File: src/rtl/pipeline_control.sv
// Stall/flush sequencer for the five-stage pipeline. Strobes are combinational from the state and inputs,
// with zero latency; only the state, vcnt and hold_count are registered. A load-use stall inserts one bubble.
module pipeline_control #(
    parameter int CNT_W  = 4,
    parameter int PERF_W = 16
) (
    input  logic              clk,
    input  logic              rst,
    input  logic              stall_fwd,
    input  logic              branch_taken_ex,
    input  logic              vop_start,
    input  logic [CNT_W-1:0]  vop_cycles,
    input  logic              mem_wait,
    output logic              pc_en,
    output logic              ifid_en,
    output logic              idex_en,
    output logic              exmem_en,
    output logic              memwb_en,
    output logic              ifid_flush,
    output logic              idex_flush,
    output logic              exmem_flush,
    output logic              memwb_flush,
    output logic              vbusy,
    output logic [PERF_W-1:0] hold_count
);

    typedef enum logic [1:0] {
        ST_RUN    = 2'd0,
        ST_SHADOW = 2'd1,
        ST_VBUSY  = 2'd2
    } state_t;

    state_t             state_q, state_d;
    logic [CNT_W-1:0]   vcnt_q, vcnt_d;
    logic [PERF_W-1:0]  hold_count_q, hold_count_d;

    always_ff @(posedge clk or negedge rst) begin
        if (!rst) begin
            state_q      <= ST_RUN;
            vcnt_q       <= '0;
            hold_count_q <= '0;
        end else begin
            state_q      <= state_d;
            vcnt_q       <= vcnt_d;
            hold_count_q <= hold_count_d;
        end
    end

    always_comb begin
        state_d     = state_q;
        vcnt_d      = vcnt_q;
        pc_en       = 1'b1;
        ifid_en     = 1'b1;
        idex_en     = 1'b1;
        exmem_en    = 1'b1;
        memwb_en    = 1'b1;
        ifid_flush  = 1'b0;
        idex_flush  = 1'b0;
        exmem_flush = 1'b0;
        memwb_flush = 1'b0;

        if (mem_wait) begin
            // Freeze everything upstream of WB; WB drains a bubble.
            pc_en       = 1'b0;
            ifid_en     = 1'b0;
            idex_en     = 1'b0;
            exmem_en    = 1'b0;
            memwb_flush = 1'b1;
        end else if (state_q == ST_VBUSY) begin
            pc_en       = 1'b0;
            ifid_en     = 1'b0;
            idex_en     = 1'b0;
            exmem_flush = 1'b1;
            if (vcnt_q == CNT_W'(1)) begin
                state_d = ST_RUN;
                vcnt_d  = '0;
            end else begin
                vcnt_d  = vcnt_q - CNT_W'(1);
            end
        end else if (stall_fwd && (state_q == ST_RUN)) begin
            pc_en       = 1'b0;
            ifid_en     = 1'b0;
            idex_en     = 1'b0;
            exmem_flush = 1'b1;
            state_d     = ST_SHADOW;
        end else if (vop_start && (vop_cycles >= CNT_W'(2))) begin
            // The start cycle is the first of the N-1 hold cycles.
            pc_en       = 1'b0;
            ifid_en     = 1'b0;
            idex_en     = 1'b0;
            exmem_flush = 1'b1;
            if (vop_cycles >= CNT_W'(3)) begin
                state_d = ST_VBUSY;
                vcnt_d  = vop_cycles - CNT_W'(2);
            end else begin
                state_d = ST_RUN;
            end
        end else begin
            if (branch_taken_ex) begin
                ifid_flush = 1'b1;
                idex_flush = 1'b1;
            end
            // SHADOW lasts exactly one cycle.
            state_d = ST_RUN;
        end

        // Reset overrides every strobe immediately, without waiting for a clock.
        if (!rst) begin
            pc_en       = 1'b0;
            ifid_en     = 1'b0;
            idex_en     = 1'b0;
            exmem_en    = 1'b0;
            memwb_en    = 1'b0;
            ifid_flush  = 1'b1;
            idex_flush  = 1'b1;
            exmem_flush = 1'b1;
            memwb_flush = 1'b1;
        end

        hold_count_d = hold_count_q;
        if (!pc_en && (hold_count_q != {PERF_W{1'b1}})) begin
            hold_count_d = hold_count_q + PERF_W'(1);
        end
    end

    assign vbusy      = (state_q == ST_VBUSY);
    assign hold_count = hold_count_q;

endmodule

File: config.mk
export PLATFORM = asap7
export DESIGN_NAME = pipeline_control
export DESIGN_NICKNAME = d
export VERILOG_FILES = /design/src/rtl/pipeline_control.sv
export SDC_FILE = /design/constraint.sdc
export NUM_CORES = 1
export LEC_CHECK = 0
export BUFFER_PORTS_ARGS = -buffer_cell BUFx2_ASAP7_75t_R
export CORE_MARGIN = 1.5
export CORE_UTILIZATION = 45
export CORNER = TC
export CTS_CLUSTER_DIAMETER = 8
export DETAILED_ROUTE_END_ITERATION = 10
export GPL_ROUTABILITY_DRIVEN = 0
export HOLD_SLACK_MARGIN = 6.0
export PLACE_DENSITY = 0.7
export SYNTH_ARGS = -nofsm -noshare
export SYNTH_HDL_FRONTEND = slang
export SYNTH_SLANG_ARGS = --single-unit
File: constraint.sdc
# times in ps, capacitances in fF
create_clock -name clk -period 340 [get_ports clk]
set_input_delay 34 -clock clk [delete_from_list [all_inputs] [get_ports clk]]
set_output_delay 34 -clock clk [all_outputs]
set_load 5 [all_outputs]
==> results of run 1 <==
## worst paths after layout
kind	from	end	slack, ps
setup / recovery	state_q[0]	ifid_flush	15
hold / removal	mem_wait	state_q[0]	14
setup reg to reg	hold_count[3]	hold_count[12]	39
hold reg to reg	hold_count[6]	hold_count[6]	60
max in group asynchronous	rst	vcnt_q[3]	287
min in group asynchronous	rst	hold_count[7]	21
## worst register-to-register path, delay by kind of cell (launching register included)
kind	cells	stage delay, ps
AOI/OAI and AO/OA	1	42
and+or+nand+nor	3	134
xor gates and xnor gates	1	23
DFF	1	82
## final cells by class
type / count / area (um^2) / area share (%)
clock buffer: 3 / 0.2187 / 0.8945
inverter: 27 / 1.239 / 5.069
multi-input combinational: 80 / 9.462 / 38.70
sequential: 22 / 8.340 / 34.11
tap: 46 / 1.341 / 5.486
tie: 22 / 0.9623 / 3.936
timing repair buffer: 39 / 2.887 / 11.81
## flip-flops by register name, summed over array words and instances, names as in the netlist
register / cells
hold_count: 16
vcnt_q: 4
state_q: 2
## Yosys cell counts (2+ instances only)
library cell and count:
AND4x1 4, DFFASRHQNx1 22, OAI21x1 5, OA22x2 2, NOR2x1 2, AOI211x1 3, OR3x1 11, BUFx2 4
OA21x2 5, XNOR2x2 6, AO21x1 8, OR5x2 2, AND3x1 2, INVx1 25, AOI21x1 3, NAND2x1 2
AND2x2 7, XNOR2x1 4
## repair_timing
| action | 4_1_cts | 5_1_grt |
|---|---|---|
| setup buffers | 0 | 2 |
| hold endpoints to repair | 0 | 3 |
| setup endpoints to repair | 0 | 2 |
| hold buffers | 0 | 1 |
## through the flow
stage / cell area (um^2) / hold WS (ps) / setup WS, ps
floorplan: 20.30 / 12.84 / 45.75
global placement: 23.98 / 61.43 / 47.21
detailed placement: 23.98 / 61.80 / 41.62
CTS: 24.20 / 6.891 / 6.614
global route: 24.45 / 12.12 / 0.02995
finish: 24.45 / 14.08 / 14.82
## metal layers
metal / track usage (%) / wire length (um)
M7: 0 / 0
M6: 0 / 0
M5: 1.749 / 16
M4: 2.099 / 34
M3: 10.38 / 186
M2: 10.92 / 140
## layout by cell type, fill, tap and decap left out, types with 2 or more instances in the layout
master,instances
AND2x2,7
AND3x1,2
AND4x1,4
AO21x1,8
AOI211x1,3
AOI21x1,3
BUFx2,39
BUFx3,3
DFFASRHQNx1,22
INVx1,25
NAND2x1,2
NOR2x1,2
OA21x2,5
OA22x2,2
OAI21x1,5
OR3x1,11
OR5x2,2
TIEHIx1,22
XNOR2x1,4
XNOR2x2,6
## logic make-up (layout without fill, tap and decap cells)
family | Yosys count | after routing
AND/OR/NAND/NOR | 40 | 40
XOR/XNOR | 10 | 10
other | 1 | 22
AO/OA/AOI/OAI | 30 | 30
buffers and inverters | 31 | 69
flip-flops | 22 | 22
## power breakdown
part / leakage [nW] / total, mW / internal (mW) / switching, mW
logic: 12.7 / 0.195 / 0.0889 / 0.106
registers: 4.02 / 0.140 / 0.112 / 0.0278
clock network: 0.205 / 0.0317 / 0.00927 / 0.0224
==> out/qor.yml, run 1 <==
status: "complete, no violations"
vias_per_cell: 5.908
slew_viol_final: 0
ctsHtreeMaxLevel: 1
synthXorXnorAreaFrac_pct: 8.578
rows: 23
dieArea_um2: 91.41
fin_crit_sh_pct: 95.64
critPathMaxStageDelay_ps: 81
num_antenna_cells: 0
synthTopCellsByArea: "DFFASRHQNx1 (43%), INVx1 (5.6%), OR3x1 (5.0%)"
clkLatencyLatePin_ps: 47
yosysSeqAreaShare_pct: 43.04
yosys.area.top_type: "DFFASRHQNx1"
hold_viol_final: 0
cts_tree: "done"
numCtsBuffers: 3
start_util_pct: 47.75
path_cells: "AND2x2 > AOI211x1 > AND2x4 > AO21x1 > BUFx2"
clk_pin_slew_worst_paths_ps: 35
synth_compound_area_share_pct: 18.66
drt_iter0_markers: 50
cts.path.max_buffers: 2
worst-slew-pin-transition_ps: 77.89
critical_path_class: "flip-flop to primary output"
synth_seq_cells: 22
syn_area_um2: 19.38
required_ps: 306
nNetsFinal: 205
path_depth: 5
synth_comb_area_leader: "simple AND/OR/NAND/NOR gates"
cp_slowest_cell: "DFFASRHQNx1"
finalSetupTns_ps: 0
critPathBufInv: 1
grtUsageTotal_pct: 5.165
fin_cells: 239
routedWlPerCell_um: 1.582
grt_pass1_vias: 1305
synth_cells: 134
dp.cells: 233
synth_top_area_share_pct: 43.04
drive_above_1_share_pct: 38.86
portBuffers: 35
path_delay_family: "flip-flops"
die_h_um: 9.561
utilization_pct: 60.26
grt_first_pass_wirelength_um: 601
cp.arrival_ps: 291
die_w_um: 9.561
worstRegToRegCells: 5
critPathMaxFanout: 8
cts.sinks: 22
power_density_nw_per_um2: 14990
drt_wl_total_um: 378
slew_headroom_pct: 75.66
ys.flop_type: "DFFASRHQNx1"
drtAntennaViolNets: 0
hp-class: "primary input to flip-flop"
synth.avg_cell_area_um2: 0.1446
synth_simple_gate_area_share_pct: 21.60
filler_cell_count: 231
p_total_uw: 366.5
period_needed_ps: 325.2
maxCapViolations: 0
start_kind: "flip-flop"
post-dp-hpwl_um: 310.9
drc: 0
core-area_um2: 40.58
ys_async_sr_fraction_pct: 100.0
skew_ps: 4.724
rsz0062_at_grt: "false"
ys_warn_count: 1
grt_max_degree: 26
cp-end-kind: "primary output"
ios: 36
dr.pass1.iters: 3
setup_violations: 0
ctsResizeCount: 0
vias: 1412
synthAdderAreaFrac_pct: 0
max_freq_ghz: 3.075
cts-root-buf: "BUFx2"
ys_types: 35
irDropWorstVdd_mv: 3.499
area_growth_pct: 26.18
holdPathStages: 2
p_leak_nw: 16.96
grt_overflow: 0
No activity file was read; power rests on OpenSTA's default activity.
==> inputs of run 2 (changes only) <==
--- a/config.mk
+++ b/config.mk
@@ -14,6 +14,8 @@
 export GPL_ROUTABILITY_DRIVEN = 0
 export HOLD_SLACK_MARGIN = 6.0
 export PLACE_DENSITY = 0.7
+export RECOVER_POWER = 100
+export SKIP_LAST_GASP = 1
 export SYNTH_ARGS = -nofsm -noshare
 export SYNTH_HDL_FRONTEND = slang
 export SYNTH_SLANG_ARGS = --single-unit
==> run 2 against run 1 <==
Net effect: sequential power hardly changed; via count stayed put; clock skew stayed put; critical path depth stayed put; die area stayed put; cell count stayed put; combinational power hardly changed; global-route usage stayed put; maximum frequency stayed put.
==> out/qor.yml, run 2 (synthesized netlist as in run 1, its figures left out) <==
clk_pin_slew_worst_paths_ps: 35
drtAntennaViolNets: 0
critPathBufInv: 1
cp_slowest_cell: "DFFASRHQNx1"
cts.sinks: 22
ctsResizeCount: 0
nNetsFinal: 205
cts-root-buf: "BUFx2"
fin_area_um2: 24.44
rr_endpoint: "hold_count[12]"
die_h_um: 9.561
dr.pass1.iters: 3
p_leak_nw: 16.92
hold_viol_final: 0
r2r-start: "hold_count[3]"
fin_crit_sh_pct: 95.64
drive_above_1_share_pct: 38.86
irDropWorstVdd_mv: 3.499
drt_wl_total_um: 378
required_ps: 306
finalSetupTns_ps: 0
grt_util_m2_pct: 10.92
start_kind: "flip-flop"
portBuffers: 35
area_growth_pct: 26.11
largest_reg_flops: 16
grt_pass1_vias: 1305
path_depth: 5
crit_path_end: "ifid_flush"
start_util_pct: 47.75
path_delay_family: "flip-flops"
slew_headroom_pct: 65.50
cp-end-kind: "primary output"
rsz0062_at_grt: "false"
drc: 0
skew_ps: 4.724
cts_tree: "done"
drt_iter0_markers: 50
critPathMaxFanout: 8
cp.arrival_ps: 291
die_w_um: 9.561
numCtsBuffers: 3
rows: 23
setup_violations: 0
vias_per_cell: 5.908
use_m3_pct: 10.38
ios: 36
vias: 1412
filler_cell_count: 231
placed_area_um2: 23.98
maxCapViolations: 0
clkLatencyLatePin_ps: 47
period_needed_ps: 325.2
hp-class: "primary input to flip-flop"
gr-usage-m4_pct: 2.099
post-dp-hpwl_um: 310.9
status: "complete, no violations"
grt_overflow: 0
critPathLaunch: "state_q[0]"
dieArea_um2: 91.41
grt_first_pass_wirelength_um: 601
globalRoute.busiestLayer: "M2"
cts.path.max_buffers: 2
ctsHtreeMaxLevel: 1
num_antenna_cells: 0
r2r_slack_ps: 39
layout_common_cells: "BUFx2 (40), INVx1 (25), DFFASRHQNx1 (22), TIEHIx1 (22), OR3x1 (11)"
slew_viol_final: 0
routedWlPerCell_um: 1.582
critPathMaxStageDelay_ps: 81
worst-slew-pin-transition_ps: 110.4
critical_path_class: "flip-flop to primary output"
grt_max_degree: 26
max_freq_ghz: 3.075
path_cells: "AND2x2 > AOI211x1 > AND2x4 > AO21x1 > BUFx2"
grtUsageTotal_pct: 5.165
worstRegToRegCells: 5
layout.cells.most_common: "BUFx2"
core-area_um2: 40.58
power_density_nw_per_um2: 14990
==> run 2: cell types whose count changed in the layout (fill, tap and decap cells not counted) <==
cell / delta
BUFx3: -1
BUFx2: +1
==> run 2: repair_timing <==
| item | 4_1_cts | 5_1_grt |
|---|---|---|
| hold endpoints to repair | 0 | 3 |
| hold buffers | 0 | 1 |
| setup buffers | 0 | 2 |
| setup endpoints to repair | 0 | 2 |
==> run 2: power breakdown <==
group	switching (mW)	internal [mW]	total (mW)	leakage [nW]
sequential	0.0278	0.112	0.140	4.02
combinational	0.106	0.0888	0.195	12.7
clock	0.0224	0.00927	0.0317	0.205
==> run 2: worst min path at each step <==
stage | from | endpoint | slack (ps) | depth (start not counted)
after floorplan | rst | hold_count[0] | 13 | 0
after global placement | hold_count[12] | hold_count[12] | 61 | 1
after detailed placement | hold_count[13] | hold_count[13] | 62 | 1
after CTS | rst | hold_count[9] | 7 | 2
after global routing | mem_wait | state_q[0] | 12 | 2
final | mem_wait | state_q[0] | 14 | 2
==> run 2: area by class of cell <==
class | instances | area (um^2) | area share (%)
Multi-Input combinational cell | 80 | 9.462 | 38.72
Sequential cell | 22 | 8.340 | 34.13
Timing Repair Buffer | 39 | 2.872 | 11.75
Tap cell | 46 | 1.341 | 5.489
Inverter | 27 | 1.239 | 5.072
Tie cell | 22 | 0.9623 | 3.938
Clock buffer | 3 | 0.2187 | 0.8950
==> run 2: metal layers <==
layer  vias up  share of wire, %  wire length, um
M3          74                49              186
M5           0               4.2               16
M4          24               9.0               34
M7           -                 0                0
M2         778                37              140
M6           0                 0                0
M1         536                 -                -
==> run 2: stage by stage <==
step | worst slack, ps | util (%) | power, mW | hold slack (ps) | instances
6_report | 14.82 | 60.22 | 0.3664 | 14.08 | 239
3_5_place_dp | 41.62 | 59.11 | 0.3348 | 61.80 | 233
5_1_grt | 0.02995 | 60.22 | 0.3787 | 12.12 | 239
2_1_floorplan | 45.75 | - | 0.2931 | 12.84 | 155
4_1_cts | 6.614 | 59.65 | 0.3649 | 6.891 | 236
3_3_place_gp | 47.21 | 59.11 | 0.3318 | 61.43 | 233
==> inputs of run 3 (changes only) <==
==> constraint.sdc (replaced) <==
# times in ps, capacitances in fF
create_clock -name clk -period 300 [get_ports clk]
set_input_delay 30 -clock clk [delete_from_list [all_inputs] [get_ports clk]]
set_output_delay 30 -clock clk [all_outputs]
set_load 5 [all_outputs]
==> run 3 against run 2 <==
Net effect: largest cell class unchanged; total power increased by 19%; highest routed layer unchanged; critical path type is now flip-flop to flip-flop; utilization increased by 1.9 points; combinational power increased by 20%.
==> out/qor.yml, run 3 (synthesized netlist as in run 1, its figures left out) <==
wirelength_m2_um: 140
layout.cells.most_common: "BUFx2"
critical_path_class: "flip-flop to flip-flop"
slew_headroom_pct: 66.27
power_density_nw_per_um2: 17250
grtUsageTotal_pct: 5.435
period_needed_ps: 289.7
max_freq_ghz: 3.452
cts.path.max_buffers: 2
rows: 23
slew_viol_final: 0
cts_tree: "done"
cts-root-buf: "BUFx2"
finalSetupTns_ps: 0
dr.pass1.iters: 3
setup_violations: 0
fin_cells: 249
required_ps: 331
hold_viol_final: 0
cp-end-kind: "flip-flop"
largest_reg_flops: 16
drtAntennaViolNets: 0
layout_common_cells: "BUFx2 (48), INVx1 (26), DFFASRHQNx1 (22), TIEHIx1 (22), OR3x1 (12)"
num_antenna_cells: 0
drc: 0
start_util_pct: 47.75
portBuffers: 35
grt_max_degree: 26
numCtsBuffers: 3
maxCapViolations: 0
clkLatencyLatePin_ps: 48
vias: 1447
die_h_um: 9.561
fin_crit_sh_pct: 96.56
routedWlPerCell_um: 1.546
drive_above_1_share_pct: 40.39
die_w_um: 9.561
grt_pass1_vias: 1387
critPathMaxFanout: 6
post-dp-hpwl_um: 320.4
grt_overflow: 0
p_leak_nw: 17.91
dieArea_um2: 91.41
hp-class: "primary input to flip-flop"
cp.arrival_ps: 321
ctsHtreeMaxLevel: 1
wl_m4_um: 36
grt_first_pass_wirelength_um: 623
worst-slew-pin-transition_ps: 107.9
rsz0062_at_grt: "false"
core-area_um2: 40.58
drt_iter0_markers: 18
vias_per_cell: 5.811
filler_cell_count: 256
start_kind: "flip-flop"
drt_wl_total_um: 385
area_growth_pct: 30.10
dp.cells: 241
routed-wl-m3_um: 192
irDropWorstVdd_mv: 4.448
status: "complete, no violations"
clk_pin_slew_worst_paths_ps: 38
ios: 36
nNetsFinal: 214
skew_ps: 4.027
cts.sinks: 22
run 3: cell count changes in the layout (fill, tap and decap cells not counted):
cell,change
AND3x1,+1
AND3x2,-1
BUFx2,+8
BUFx3,+1
BUFx8,+1
INVx1,+1
INVx4,-1
OR3x1,+1
OR3x2,-1
run 3: final cells by class:
type	instances	area, um^2	area share (%)
Timing Repair Buffer	48	3.543	14.05
Sequential cell	22	8.340	33.08
Multi-Input combinational cell	80	9.433	37.42
Tie cell	22	0.9623	3.817
Tap cell	46	1.341	5.321
Clock buffer	4	0.3937	1.562
Inverter	27	1.196	4.743
run 3: final timing paths:
path / endpoint / from / slack (ps) / cells after the start
setup / recovery: hold_count[12] / hold_count[1] / 10 / 5
hold / removal: state_q[0] / stall_fwd / 13 / 3
setup reg to reg: hold_count[12] / hold_count[1] / 10 / 5
max in group asynchronous: state_q[0] / rst / 241 / 3
hold reg to reg: hold_count[6] / hold_count[6] / 61 / 1
min in group asynchronous: hold_count[9] / rst / 26 / 3
run 3: what timing repair did:
action | in CTS | in global routing
pin swaps | 1 | 1
hold endpoints to repair | 23 | 0
resized for setup | 1 | 2
setup endpoints to repair | 2 | 2
setup buffers | 2 | 1
hold buffers | 2 | 0
run 3: per-stage QoR:
stage / worst slack, ps / util (%) / cell area [um^2] / hold slack [ps] / power, mW
floorplan: 9.752 / - / 20.30 / 8.837 / 0.3321
global placement: 27.75 / 60.83 / 24.68 / 60.58 / 0.3865
detailed placement: 23.63 / 60.83 / 24.68 / 61.72 / 0.3902
CTS: 1.082 / 62.63 / 25.41 / 10.80 / 0.4408
global route: 1.222 / 62.13 / 25.21 / 11.26 / 0.4506
finish: 10.31 / 62.13 / 25.21 / 12.53 / 0.4347
run 3: metal layers:
layer,share of wire (%),global-route usage [%]
M6,0,0
M2,36,11.23
M3,50,11.22
M5,3.9,1.844
M4,9.4,2.099
M7,0,0
run 3: power by group:
group / switching, mW / total [mW] / internal, mW / leakage, nW
clock network: 0.0267 / 0.0482 / 0.0215 / 0.443
registers: 0.0254 / 0.152 / 0.127 / 4.02
logic: 0.128 / 0.234 / 0.106 / 13.4
run 3: worst max-delay path, cell delays in order (launching register included):
cell	delay, ps
DFFASRHQNx1	72
OR3x1	36
OR3x1	48
AOI211x1	46
AND3x1	45
XNOR2x1	25
